### src/rtl/reg_to_obi_bridge.sv
`default_nettype none
// +----------------------------------------------------------------------------+
// | reg_to_obi_bridge                                                          |
// | Register-bus responder that issues one OBI master transaction per          |
// | register-bus request. One transaction in flight at a time. A response      |
// | timeout in the data phase answers with a bus error and drains the late     |
// | rvalid before new requests are accepted.                                   |
// | Revision: 1.0                                                              |
// +----------------------------------------------------------------------------+

// Register-bus request/response types
package reg_pkg;
  typedef struct packed {
    logic [31:0] addr;
    logic        write;
    logic [31:0] wdata;
    logic [3:0]  wstrb;
    logic        valid;
  } reg_req_t;

  typedef struct packed {
    logic [31:0] rdata;
    logic        error;
    logic        ready;
  } reg_rsp_t;
endpackage

// OBI master request / slave response types
package obi_pkg;
  typedef struct packed {
    logic        req;
    logic        we;
    logic [3:0]  be;
    logic [31:0] addr;
    logic [31:0] wdata;
  } obi_req_t;

  typedef struct packed {
    logic        gnt;
    logic        rvalid;
    logic [31:0] rdata;
  } obi_resp_t;
endpackage

module reg_to_obi_bridge #(
  parameter type         reg_req_t      = reg_pkg::reg_req_t,
  parameter type         reg_rsp_t      = reg_pkg::reg_rsp_t,
  parameter int unsigned TIMEOUT_CYCLES = 1024,
  parameter logic [31:0] ERR_RDATA      = 32'hBADC_AB1E
) (
  input  logic               clk_i,
  input  logic               rst_ni,
  input  reg_req_t           reg_req_i,
  output reg_rsp_t           reg_rsp_o,
  output obi_pkg::obi_req_t  obi_req_o,
  input  obi_pkg::obi_resp_t obi_resp_i,
  output logic               busy_o,
  output logic               timeout_o
);

  // --------------------------------------------------------------------------
  // Constants
  // --------------------------------------------------------------------------
  localparam logic [2:0] S_IDLE     = 3'd0;
  localparam logic [2:0] S_ADDR     = 3'd1;
  localparam logic [2:0] S_DATA     = 3'd2;
  localparam logic [2:0] S_RESP     = 3'd3;
  localparam logic [2:0] S_RESP_ERR = 3'd4;
  localparam logic [2:0] S_DRAIN    = 3'd5;

  // A zero TIMEOUT_CYCLES disables the timeout; the counter still needs one bit.
  localparam bit TIMEOUT_EN = (TIMEOUT_CYCLES != 0);
  localparam int CNT_W      = TIMEOUT_EN ? $clog2(TIMEOUT_CYCLES + 1) : 1;

  localparam logic [CNT_W-1:0] CNT_LAST = TIMEOUT_EN ? CNT_W'(TIMEOUT_CYCLES - 1) : '0;
  localparam logic [CNT_W-1:0] CNT_MAX  = '1;

  // --------------------------------------------------------------------------
  // Signals
  // --------------------------------------------------------------------------
  logic [2:0]       state_q;
  logic [2:0]       state_d;

  logic [31:0]      addr_q;
  logic             we_q;
  logic [31:0]      wdata_q;
  logic [3:0]       be_q;
  logic [31:0]      rdata_q;
  logic             error_q;
  logic [CNT_W-1:0] cnt_q;

  logic             timeout_hit;

  // Timeout fires on the last allowed DATA cycle only when no rvalid arrives;
  // a coincident rvalid completes the transaction normally.
  assign timeout_hit = TIMEOUT_EN
                    && (state_q == S_DATA)
                    && (cnt_q == CNT_LAST)
                    && !obi_resp_i.rvalid;

  // --------------------------------------------------------------------------
  // FSM
  // --------------------------------------------------------------------------

  // State register
  always_ff @(posedge clk_i or negedge rst_ni) begin
    if (!rst_ni) begin
      state_q <= S_IDLE;
    end else begin
      state_q <= state_d;
    end
  end

  // Next-state logic; rvalid outside DATA/DRAIN is spurious and ignored
  always_comb begin
    state_d = state_q;
    case (state_q)
      S_IDLE: begin
        if (reg_req_i.valid) begin
          state_d = S_ADDR;
        end
      end
      S_ADDR: begin
        if (obi_resp_i.gnt) begin
          state_d = S_DATA;
        end
      end
      S_DATA: begin
        if (obi_resp_i.rvalid) begin
          state_d = S_RESP;
        end else if (timeout_hit) begin
          state_d = S_RESP_ERR;
        end
      end
      S_RESP: begin
        state_d = S_IDLE;
      end
      S_RESP_ERR: begin
        state_d = S_DRAIN;
      end
      S_DRAIN: begin
        if (obi_resp_i.rvalid) begin
          state_d = S_IDLE;
        end
      end
      default: begin
        state_d = S_IDLE;
      end
    endcase
  end

  // Outputs decoded from state; request fields come straight from the
  // captured registers so they stay stable for the whole address phase
  always_comb begin
    obi_req_o       = '0;
    obi_req_o.req   = (state_q == S_ADDR);
    obi_req_o.we    = we_q;
    obi_req_o.be    = be_q;
    obi_req_o.addr  = addr_q;
    obi_req_o.wdata = wdata_q;

    reg_rsp_o       = '0;
    reg_rsp_o.rdata = rdata_q;
    reg_rsp_o.error = error_q;
    reg_rsp_o.ready = (state_q == S_RESP) || (state_q == S_RESP_ERR);

    busy_o          = (state_q != S_IDLE);
    timeout_o       = timeout_hit;
  end

  // --------------------------------------------------------------------------
  // Datapath
  // --------------------------------------------------------------------------

  // Capture the request, run the response counter and latch the response data
  always_ff @(posedge clk_i or negedge rst_ni) begin
    if (!rst_ni) begin
      addr_q  <= '0;
      we_q    <= 1'b0;
      wdata_q <= '0;
      be_q    <= '0;
      rdata_q <= '0;
      error_q <= 1'b0;
      cnt_q   <= '0;
    end else begin
      case (state_q)
        S_IDLE: begin
          if (reg_req_i.valid) begin
            addr_q  <= reg_req_i.addr;
            we_q    <= reg_req_i.write;
            wdata_q <= reg_req_i.wdata;
            // Reads fetch the full word regardless of the strobes.
            be_q    <= reg_req_i.write ? reg_req_i.wstrb : 4'hF;
          end
        end
        S_ADDR: begin
          if (obi_resp_i.gnt) begin
            cnt_q <= '0;
          end
        end
        S_DATA: begin
          // Saturating so a disabled or very long timeout never wraps.
          if (cnt_q != CNT_MAX) begin
            cnt_q <= cnt_q + 1'b1;
          end
          if (obi_resp_i.rvalid) begin
            rdata_q <= obi_resp_i.rdata;
            error_q <= 1'b0;
          end else if (timeout_hit) begin
            rdata_q <= ERR_RDATA;
            error_q <= 1'b1;
          end
        end
        default: begin
          // RESP, RESP_ERR and DRAIN hold everything; late data is discarded.
        end
      endcase
    end
  end

endmodule
`default_nettype wire

### config.mk
export PLATFORM = ihp-sg13g2
export DESIGN_NAME = reg_to_obi_bridge
export DESIGN_NICKNAME = d
export VERILOG_FILES = /design/src/rtl/reg_to_obi_bridge.sv
export SDC_FILE = /design/constraint.sdc
export NUM_CORES = 1
export LEC_CHECK = 0
export BUFFER_PORTS_ARGS = -buffer_cell sg13g2_buf_2
export CELL_PAD_IN_SITES_DETAIL_PLACEMENT = 0
export CELL_PAD_IN_SITES_GLOBAL_PLACEMENT = 2
export CORE_AREA = 25 25 214 217
export CTS_CLUSTER_DIAMETER = 40
export DETAILED_ROUTE_END_ITERATION = 12
export DIE_AREA = 0 0 239 242
export PLACE_DENSITY = 0.72
export SYNTH_ARGS = -nofsm -noshare
export SYNTH_HDL_FRONTEND = slang
export SYNTH_SLANG_ARGS = --single-unit
### constraint.sdc
create_clock -name clk_i -period 1.85 [get_ports clk_i]
set_input_delay 0.0925 -clock clk_i [delete_from_list [all_inputs] [get_ports clk_i]]
set_output_delay 0.0925 -clock clk_i [all_outputs]
set_load 0.005 [all_outputs]
### ihp-sg13g2_excerpts/config.mk
# Some lines of ihp-sg13g2/config.mk
# The design's config.mk overrides what is set with ?=.
export DONT_USE_CELLS += \
sg13g2_lgcp_1 \
sg13g2_sighold \
sg13g2_slgcp_1 \
sg13g2_dfrbp_2
export IO_PLACER_V ?= Metal2
export IO_PLACER_H ?= Metal3
export CORE_MARGIN ?= 17.5
export PLACE_DENSITY ?= 0.65
export MIN_ROUTING_LAYER    ?= Metal2
export MAX_ROUTING_LAYER    ?= Metal5
### ihp-sg13g2_excerpts/tech.lef
# Some lines of ihp-sg13g2/lef/sg13g2_tech.lef
LAYER Metal2
  TYPE ROUTING ;
  DIRECTION VERTICAL ;
  PITCH 0.48 ;
  WIDTH 0.20 ;
END Metal2
LAYER Metal3
  TYPE ROUTING ;
  DIRECTION HORIZONTAL ;
  PITCH 0.42 ;
  WIDTH 0.20 ;
END Metal3
LAYER Metal4
  TYPE ROUTING ;
  DIRECTION VERTICAL ;
  PITCH 0.48 ;
  WIDTH 0.20 ;
END Metal4
LAYER Metal5
  TYPE ROUTING ;
  DIRECTION HORIZONTAL ;
  PITCH 0.42 ;
  WIDTH 0.20 ;
END Metal5
# Some lines of ihp-sg13g2/lef/sg13g2_stdcell.lef
SITE CoreSite
  CLASS CORE ;
  SIZE 0.48 BY 3.78 ;
END CoreSite
### ihp-sg13g2_excerpts/setRC.tcl
# Some lines of ihp-sg13g2/setRC.tcl
# kohm/um and pF/um, for estimates until the routed wires are extracted.
set_layer_rc -layer Metal2 -resistance 2.53519E-03 -capacitance 1.69121E-04
set_layer_rc -layer Metal3 -resistance 1.54329E-03 -capacitance 1.82832E-04
set_layer_rc -layer Metal4 -resistance 6.31424E-04 -capacitance 1.66454E-04
set_layer_rc -layer Metal5 -resistance 6.84051E-04 -capacitance 8.57431E-05
set_wire_rc -signal -resistance 2.07259E-03 -capacitance 1.73072E-04
set_wire_rc -clock -resistance 2.48603E-03 -capacitance 1.44812E-04
### ihp-sg13g2_excerpts/cells.lib
/* An excerpt, not the whole library; the values are those that the flow read. Cells: for some kinds
   of gate, the type with the most total area after synthesis. It also covers part of the worst
   setup path after synthesis. Delay tables are given for some arcs of that path. Where several
   tables fit an arc's edges, the slowest sets its delay; tables that set no delay on this path are
   left out. Other cells, attributes and tables are omitted. */
/* ihp-sg13g2/lib/sg13g2_stdcell_typ_1p20V_25C.lib */
library (sg13g2_stdcell_typ_1p20V_25C) {
  delay_model : table_lookup;
  capacitive_load_unit (1,pf);
  leakage_power_unit : "1pW";
  time_unit : "1ns";
  voltage_unit : "1V";
  nom_temperature : 25;
  nom_voltage : 1.2;
  operating_conditions (sg13g2_stdcell_typ_1p20V_25C) {
    process : 1;
    temperature : 25;
    voltage : 1.2;
  }
  lu_table_template (TIMING_DELAY_7x7ds1) {
    variable_1 : input_net_transition;
    variable_2 : total_output_net_capacitance;
  }
  cell (sg13g2_a21o_1) {
    area : 12.7008;
    pin (X) {
      direction : "output";
      function : "((A1*A2)+B1)";
      max_capacitance : 0.3;
      timing () {
        related_pin : "A2";
        timing_sense : positive_unate;
        timing_type : combinational;
        when : "!B1";
        cell_fall (TIMING_DELAY_7x7ds1) {
          index_1 ("0.0186, 0.0966, 0.174, 0.3294, 0.6408, 1.263, 2.5074");
          index_2 ("0.001, 0.0234, 0.039, 0.0648, 0.108, 0.18, 0.3");
          values ( \
            "0.100553, 0.165033, 0.201213, 0.259171, 0.355489, 0.515701, 0.782203", \
            "0.131804, 0.196942, 0.23306, 0.291116, 0.387456, 0.548023, 0.814058", \
            "0.153553, 0.220067, 0.256482, 0.31468, 0.411171, 0.57123, 0.837844", \
            "0.18601, 0.25557, 0.292401, 0.350942, 0.447564, 0.607951, 0.87445", \
            "0.229472, 0.306266, 0.343796, 0.40263, 0.499519, 0.660145, 0.926723", \
            "0.282862, 0.371853, 0.412092, 0.472445, 0.56862, 0.728643, 0.996356", \
            "0.351107, 0.459021, 0.503041, 0.567354, 0.664991, 0.826321, 1.09324" \
          );
        }
      }
    }
    pin (A1) {
      direction : "input";
      capacitance : 0.00271758;
      rise_capacitance : 0.00270998;
      fall_capacitance : 0.00272519;
    }
    pin (A2) {
      direction : "input";
      capacitance : 0.00280734;
      rise_capacitance : 0.00285139;
      fall_capacitance : 0.00276328;
    }
    pin (B1) {
      direction : "input";
      capacitance : 0.00263163;
      rise_capacitance : 0.00269596;
      fall_capacitance : 0.00256731;
    }
  }
  cell (sg13g2_a22oi_1) {
    area : 10.8486;
    cell_leakage_power : 138.865;
    pin (Y) {
      direction : "output";
      function : "!((A1*A2)+(B1*B2))";
      max_capacitance : 0.3;
    }
    pin (A1) {
      direction : "input";
      capacitance : 0.00310361;
      rise_capacitance : 0.00308057;
      fall_capacitance : 0.00312665;
    }
    pin (A2) {
      direction : "input";
      capacitance : 0.00309569;
      rise_capacitance : 0.00314706;
      fall_capacitance : 0.00304433;
    }
    pin (B1) {
      direction : "input";
      capacitance : 0.00303787;
      rise_capacitance : 0.00317505;
      fall_capacitance : 0.0029007;
    }
    pin (B2) {
      direction : "input";
      capacitance : 0.00301539;
      rise_capacitance : 0.00307879;
      fall_capacitance : 0.002952;
    }
  }
  cell (sg13g2_and2_1) {
    area : 9.072;
    cell_leakage_power : 137.61;
    pin (X) {
      direction : "output";
      function : "(A*B)";
      max_capacitance : 0.3;
    }
    pin (A) {
      direction : "input";
      capacitance : 0.00254256;
      rise_capacitance : 0.00254437;
      fall_capacitance : 0.00254074;
    }
    pin (B) {
      direction : "input";
      capacitance : 0.00253612;
      rise_capacitance : 0.0025895;
      fall_capacitance : 0.00248274;
    }
  }
  cell (sg13g2_buf_8) {
    area : 23.5872;
    pin (X) {
      direction : "output";
      function : "A";
      max_capacitance : 2.4;
      timing () {
        related_pin : "A";
        timing_sense : positive_unate;
        timing_type : combinational;
        cell_fall (TIMING_DELAY_7x7ds1) {
          index_1 ("0.0186, 0.0966, 0.174, 0.3294, 0.6408, 1.263, 2.5074");
          index_2 ("0.001, 0.1872, 0.312, 0.5184, 0.864, 1.44, 2.4");
          values ( \
            "0.0630408, 0.128584, 0.164302, 0.222447, 0.319423, 0.480942, 0.749679", \
            "0.100198, 0.166951, 0.202729, 0.260967, 0.357986, 0.519298, 0.787991", \
            "0.124937, 0.193854, 0.229647, 0.287936, 0.384826, 0.546217, 0.814808", \
            "0.160674, 0.234479, 0.270332, 0.328381, 0.425315, 0.58644, 0.855168", \
            "0.209615, 0.292884, 0.329405, 0.386781, 0.483137, 0.643491, 0.912004", \
            "0.270826, 0.368124, 0.405768, 0.465241, 0.5607, 0.720198, 0.98756", \
            "0.347584, 0.465706, 0.509064, 0.569767, 0.666411, 0.82741, 1.09411" \
          );
        }
      }
    }
    pin (A) {
      direction : "input";
      capacitance : 0.00856578;
      rise_capacitance : 0.00870885;
      fall_capacitance : 0.00842272;
    }
  }
  cell (sg13g2_dfrbpq_1) {
    area : 48.9888;
    cell_leakage_power : 510.516;
    pin (Q) {
      direction : "output";
      function : "IQ";
      max_capacitance : 0.3;
      timing () {
        related_pin : "CLK";
        timing_sense : non_unate;
        timing_type : rising_edge;
        cell_rise (TIMING_DELAY_7x7ds1) {
          index_1 ("0.0186, 0.0966, 0.174, 0.3294, 0.6408, 1.263, 2.5074");
          index_2 ("0.001, 0.0234, 0.039, 0.0648, 0.108, 0.18, 0.3");
          values ( \
            "0.156312, 0.221556, 0.264872, 0.336742, 0.456284, 0.655461, 0.98727", \
            "0.193883, 0.259702, 0.303134, 0.374646, 0.494267, 0.693571, 1.02603", \
            "0.219552, 0.28525, 0.328671, 0.400172, 0.519756, 0.718981, 1.05283", \
            "0.258003, 0.323679, 0.367198, 0.438686, 0.558207, 0.75734, 1.0894", \
            "0.313349, 0.378983, 0.422406, 0.494019, 0.613563, 0.812697, 1.14462", \
            "0.389671, 0.455303, 0.498808, 0.570266, 0.689911, 0.889149, 1.22102", \
            "0.492522, 0.55849, 0.601935, 0.673454, 0.793027, 0.992345, 1.32417" \
          );
        }
      }
    }
    pin (CLK) {
      direction : "input";
      capacitance : 0.00276968;
      rise_capacitance : 0.00296935;
      fall_capacitance : 0.00253673;
    }
    pin (D) {
      direction : "input";
      capacitance : 0.00141962;
      rise_capacitance : 0.00140953;
      fall_capacitance : 0.00142972;
    }
    pin (RESET_B) {
      direction : "input";
      capacitance : 0.00508666;
      rise_capacitance : 0.00509659;
      fall_capacitance : 0.00507838;
    }
    ff (IQ,IQN) {
      clear : "RESET_B'";
      clocked_on : "CLK";
      next_state : "D";
    }
  }
  cell (sg13g2_inv_1) {
    area : 5.4432;
    cell_leakage_power : 63.0032;
    pin (Y) {
      direction : "output";
      function : "!(A)";
      max_capacitance : 0.3;
    }
    pin (A) {
      direction : "input";
      capacitance : 0.00286745;
      rise_capacitance : 0.0029192;
      fall_capacitance : 0.00281571;
    }
  }
  cell (sg13g2_mux2_1) {
    area : 18.144;
    cell_leakage_power : 246.339;
    pin (X) {
      direction : "output";
      function : "(!S*A0)+(S*A1)";
      max_capacitance : 0.3;
    }
    pin (A0) {
      direction : "input";
      capacitance : 0.00278055;
      rise_capacitance : 0.00282301;
      fall_capacitance : 0.00273808;
    }
    pin (A1) {
      direction : "input";
      capacitance : 0.00288461;
      rise_capacitance : 0.0029269;
      fall_capacitance : 0.00284232;
    }
    pin (S) {
      direction : "input";
      capacitance : 0.00505031;
      rise_capacitance : 0.00509659;
      fall_capacitance : 0.00500403;
    }
  }
}
The excerpt's cells in the synthesized netlist
- instances and area (library cell ; number ; area of all instances (µm²)):
    dfrbpq_1 ; 116 ; 5682.7
    mux2_1 ; 65 ; 1179.4
    inv_1 ; 44 ; 239.5
    a22oi_1 ; 21 ; 227.8
    a21o_1 ; 16 ; 203.2
    and2_1 ; 17 ; 154.2
    buf_8 ; 2 ; 47.2
    types not in the excerpt (20) ; 106 ; 1017.9
    all cells ; 387 ; 8751.9

Cell delays on the worst setup path before layout
OpenSTA, ideal clock, no wires.
- path type: reg-to-reg
- launch clock arrival: 0.0000 ns
- arc by arc (library cell ; arc ; edge in and out ; input slew (ns) ; load (pF) ; arc delay (ns)):
    dfrbpq_1 ; CLK -> Q ; rise -> rise ; 0.0000 ; 0.0250 ; 0.2168
    nand4_1 ; A -> Y ; rise -> fall ; 0.1094 ; 0.0143 ; 0.1983
    nor4_2 ; B -> Y ; fall -> rise ; 0.1961 ; 0.0066 ; 0.1863
    o21ai_1 ; A2 -> Y ; rise -> fall ; 0.1337 ; 0.0036 ; 0.0816
    buf_4 ; A -> X ; fall -> fall ; 0.0549 ; 0.0259 ; 0.0972
    buf_8 ; A -> X ; fall -> fall ; 0.0356 ; 0.0289 ; 0.0810
    a21o_1 ; A2 -> X ; fall -> fall ; 0.0269 ; 0.0014 ; 0.1051
- arrival time: 0.9663 ns
- required time: 1.7312 ns
- slack: 0.7648 ns

==> results.sh <==
export IMPL_routed_wl_metal4_um=326
export IMPL_routed_top_layer="Metal4"
export IMPL_ctsHtreeMaxLevel=5
export IMPL_die_area_um2=57800
export IMPL_synth_top_area_frac=0.649
export IMPL_final_max_slew_viol_count=0
export IMPL_postCtsSetupBuffers=0
export IMPL_max_stage_delay_ps=250
export IMPL_cp_top_family="buffers and inverters"
export IMPL_wirelength_mm=26.2
export IMPL_cts_buffers=49
export IMPL_status="finished, violations left"
export IMPL_fill_cells=2114
export IMPL_gp_congestion=0.600
export IMPL_syn_area_per_cell_um2=22.6
export IMPL_cp_slowest_cell="dfrbpq_1"
export IMPL_multi_input_area_um2=2600
export IMPL_vias=4257
export IMPL_reg2reg_slack_ps=380
export IMPL_wl_per_cell_um=33.1
export IMPL_wl_metal2_mm=14.1
export IMPL_period_needed_ps=1660
export IMPL_rows=50
export IMPL_core_area_um2=35600
export IMPL_drv_cap=0
export IMPL_r2r_end="rdata_q[1]$_DFFE_PN0P_"
export IMPL_yosys_cell_types_count=27
export IMPL_fin_setup_tns_ps=0
export IMPL_dp_slack_ps=390
export IMPL_ys_ff_latch=116
export IMPL_port_buffers=211
export IMPL_drt_iter0_markers=287
export IMPL_fp_dieH_um=242
export IMPL_min_to="state_q[0]$_DFFE_PN0P_"
export IMPL_worstPathRequired_ps=1760
export IMPL_ir_drop_uv=14500
export IMPL_fin_nets=887
export IMPL_ys_top_cells_by_area="dfrbpq_1 (65%), mux2_1 (13%), inv_1 (2.7%), a22oi_1 (2.6%), a21o_1 (2.3%)"
export IMPL_end_kind="output pin"
export IMPL_die_w_um=239
export IMPL_holdPathStages=4
export IMPL_setup_viol=0
export IMPL_cts_sinks=116
export IMPL_cp_cell_sequence="inv_1 > buf_1 > nor2_1 > buf_1 > nand3b_1 > nor2_1 > buf_2"
export IMPL_cts_tree="built"
export IMPL_grtUsageTotal=0.0599
export IMPL_synthFlopType="dfrbpq_1"
export IMPL_regArea_um2=5680
export IMPL_cp_max_fo=8
export IMPL_dp_hpwl_mm=19.6
export IMPL_yosys_warnings=1
export IMPL_wl_metal3_mm=11.8
export IMPL_crit_type="flop to output pin"
export IMPL_drcViolationCount=0
export IMPL_start_util=0.246
export IMPL_power_leakage_nw=1480
export IMPL_clock_fmax_ghz=0.603
export IMPL_io_pins=212
export IMPL_clk_latency_ps=380
export IMPL_synth_nets=493
export IMPL_hold_class="input port to flop"
export IMPL_cp_start_kind="flop"
export IMPL_avgViaCountPerCell=5.38
export IMPL_cp_depth=7
export IMPL_path_clk_slew_ps=20
export IMPL_syn_area_um2=8750
export IMPL_reg2reg_from="cnt_q[1]$_DFFE_PN0P_"
export IMPL_worstRegToRegCells=5
export IMPL_drt_first_pass_iters=4
export IMPL_path_buf_inv=4
export IMPL_gr_total_overflow=0
export IMPL_grt_pass1_vias=4818
export IMPL_cts_resized_gates=0
export IMPL_fanout_violations=1
export IMPL_syn_to_final_growth_pct=61.1
export IMPL_fin_ws_ps=192
export IMPL_power_mw=11.6
export IMPL_ys_seq_area_frac=0.649
export IMPL_diodes=0
export IMPL_syn_inst=387
export IMPL_rsz0062_at_grt="no"
export IMPL_skew_ps=16.9
export IMPL_final_hold_viol_count=0
export IMPL_violations="max-fanout violations"
export IMPL_clockRootBuffer="buf_8"
export IMPL_drive_above_1_share=0.339
export IMPL_hold_path_startpoint="reg_req_i[0]"
export IMPL_slew_headroom=0.794
export IMPL_n_tap_cell=0
export IMPL_clockBufferDepth=3
export IMPL_min_period_over_period=0.896
export IMPL_grt_pass1_wl_mm=38.2
export IMPL_antenna_found_initial=0
export IMPL_cp_arrival_ps=1570
export IMPL_synth_area_leader_cell="dfrbpq_1"
export IMPL_ant_nets=0
export IMPL_worst_slew_pin_slew_ps=517
export IMPL_power_per_cell_area_nw_per_um2=820
export IMPL_grt_start_max_net_pins=17
export IMPL_final_cell_mix="buf_2 (215), dfrbpq_1 (116), dlygate4sd3_1 (106)"
export IMPL_final_common_cell="buf_2"
## sequential cells by signal, summed over array words and instances (netlist names)
| signal | flops |
|---|---|
| addr_q | 32 |
| be_q | 4 |
| cnt_q | 11 |
| error_q | 1 |
| rdata_q | 32 |
| state_q | 3 |
| wdata_q | 32 |
| we_q | 1 |
## worst max-delay path by stage
stage,start,slack [ps],endpoint
detailed placement,cnt_q[6]$_DFFE_PN0P_,390,rdata_q[5]$_DFFE_PN0P_
finish,state_q[1]$_DFFE_PN0P_,190,timeout_o
floorplan,cnt_q[0]$_DFFE_PN0P_,760,rdata_q[30]$_DFFE_PN0P_
CTS,state_q[1]$_DFFE_PN0P_,170,timeout_o
global placement,cnt_q[6]$_DFFE_PN0P_,440,rdata_q[12]$_DFFE_PN0P_
global route,state_q[1]$_DFFE_PN0P_,8,timeout_o
## repair_timing
action / in CTS / in global routing
endpoints found under the setup margin: 0 / 0
endpoints found under the hold margin: 103 / 0
hold buffers: 106 / 0
## worst reg2reg max path, stage delays in order, from the launching register on
cell and delay, ps:
dfrbpq_1 230, nand4_1 260, nor4_2 230, o21ai_1 310, buf_2 210, a22oi_1 110
## synthesized netlist by cell type (all sizes together), types with 2 or more instances
library cell	number
a21o	16
a21oi	3
a22oi	21
and2	17
and4	2
buf	22
dfrbpq	116
inv	44
mux2	65
nand2	14
nand3	11
nand3b	9
nand4	7
nor2	6
nor2b	6
nor3	7
o21ai	13
or2	4
## kinds of logic (layout without fill, tap and decap cells)
family | after synthesis | after routing | share of synthesized area
DFF | 116 | 116 | 0.649
and+or+nand+nor | 85 | 85 | 0.0935
buffers and inverters | 66 | 470 | 0.0533
muxes | 65 | 65 | 0.135
AOI/OAI and AO/OA | 54 | 54 | 0.0675
xor gates and xnor gates | 1 | 1 | 0.00166
## power by group
part	total (mW)	internal [mW]	switching [mW]
Combinational	2.58	1.47	1.12
Clock	3.61	2.58	1.03
Sequential	5.38	4.96	0.415
Total	11.6	9.00	2.56
## per-stage QoR
stage	hold WS [ps]	cell area (um^2)	cells	util
floorplan	174	8750	387	-
global route	52.9	14100	791	0.397
detailed placement	273	10800	624	0.304
finish	62.7	14100	791	0.397
CTS	48.0	14100	791	0.397
global placement	268	10800	624	0.304
## metal layers
layer / vias to the layer above / global-route usage
Metal1: 2232 / -
Metal2: 1978 / 0.145
Metal3: 47 / 0.0987
Metal4: 0 / 0.000602
Metal5: - / 0
## final cells by class
type	count	share of cell area
timing repair buffer	365	0.284
sequential	116	0.403
multi-input combinational	205	0.185
clock buffer	49	0.107
clock inverter	12	0.00463
inverter	44	0.0170
No activity file was read; power rests on OpenSTA's default activity.
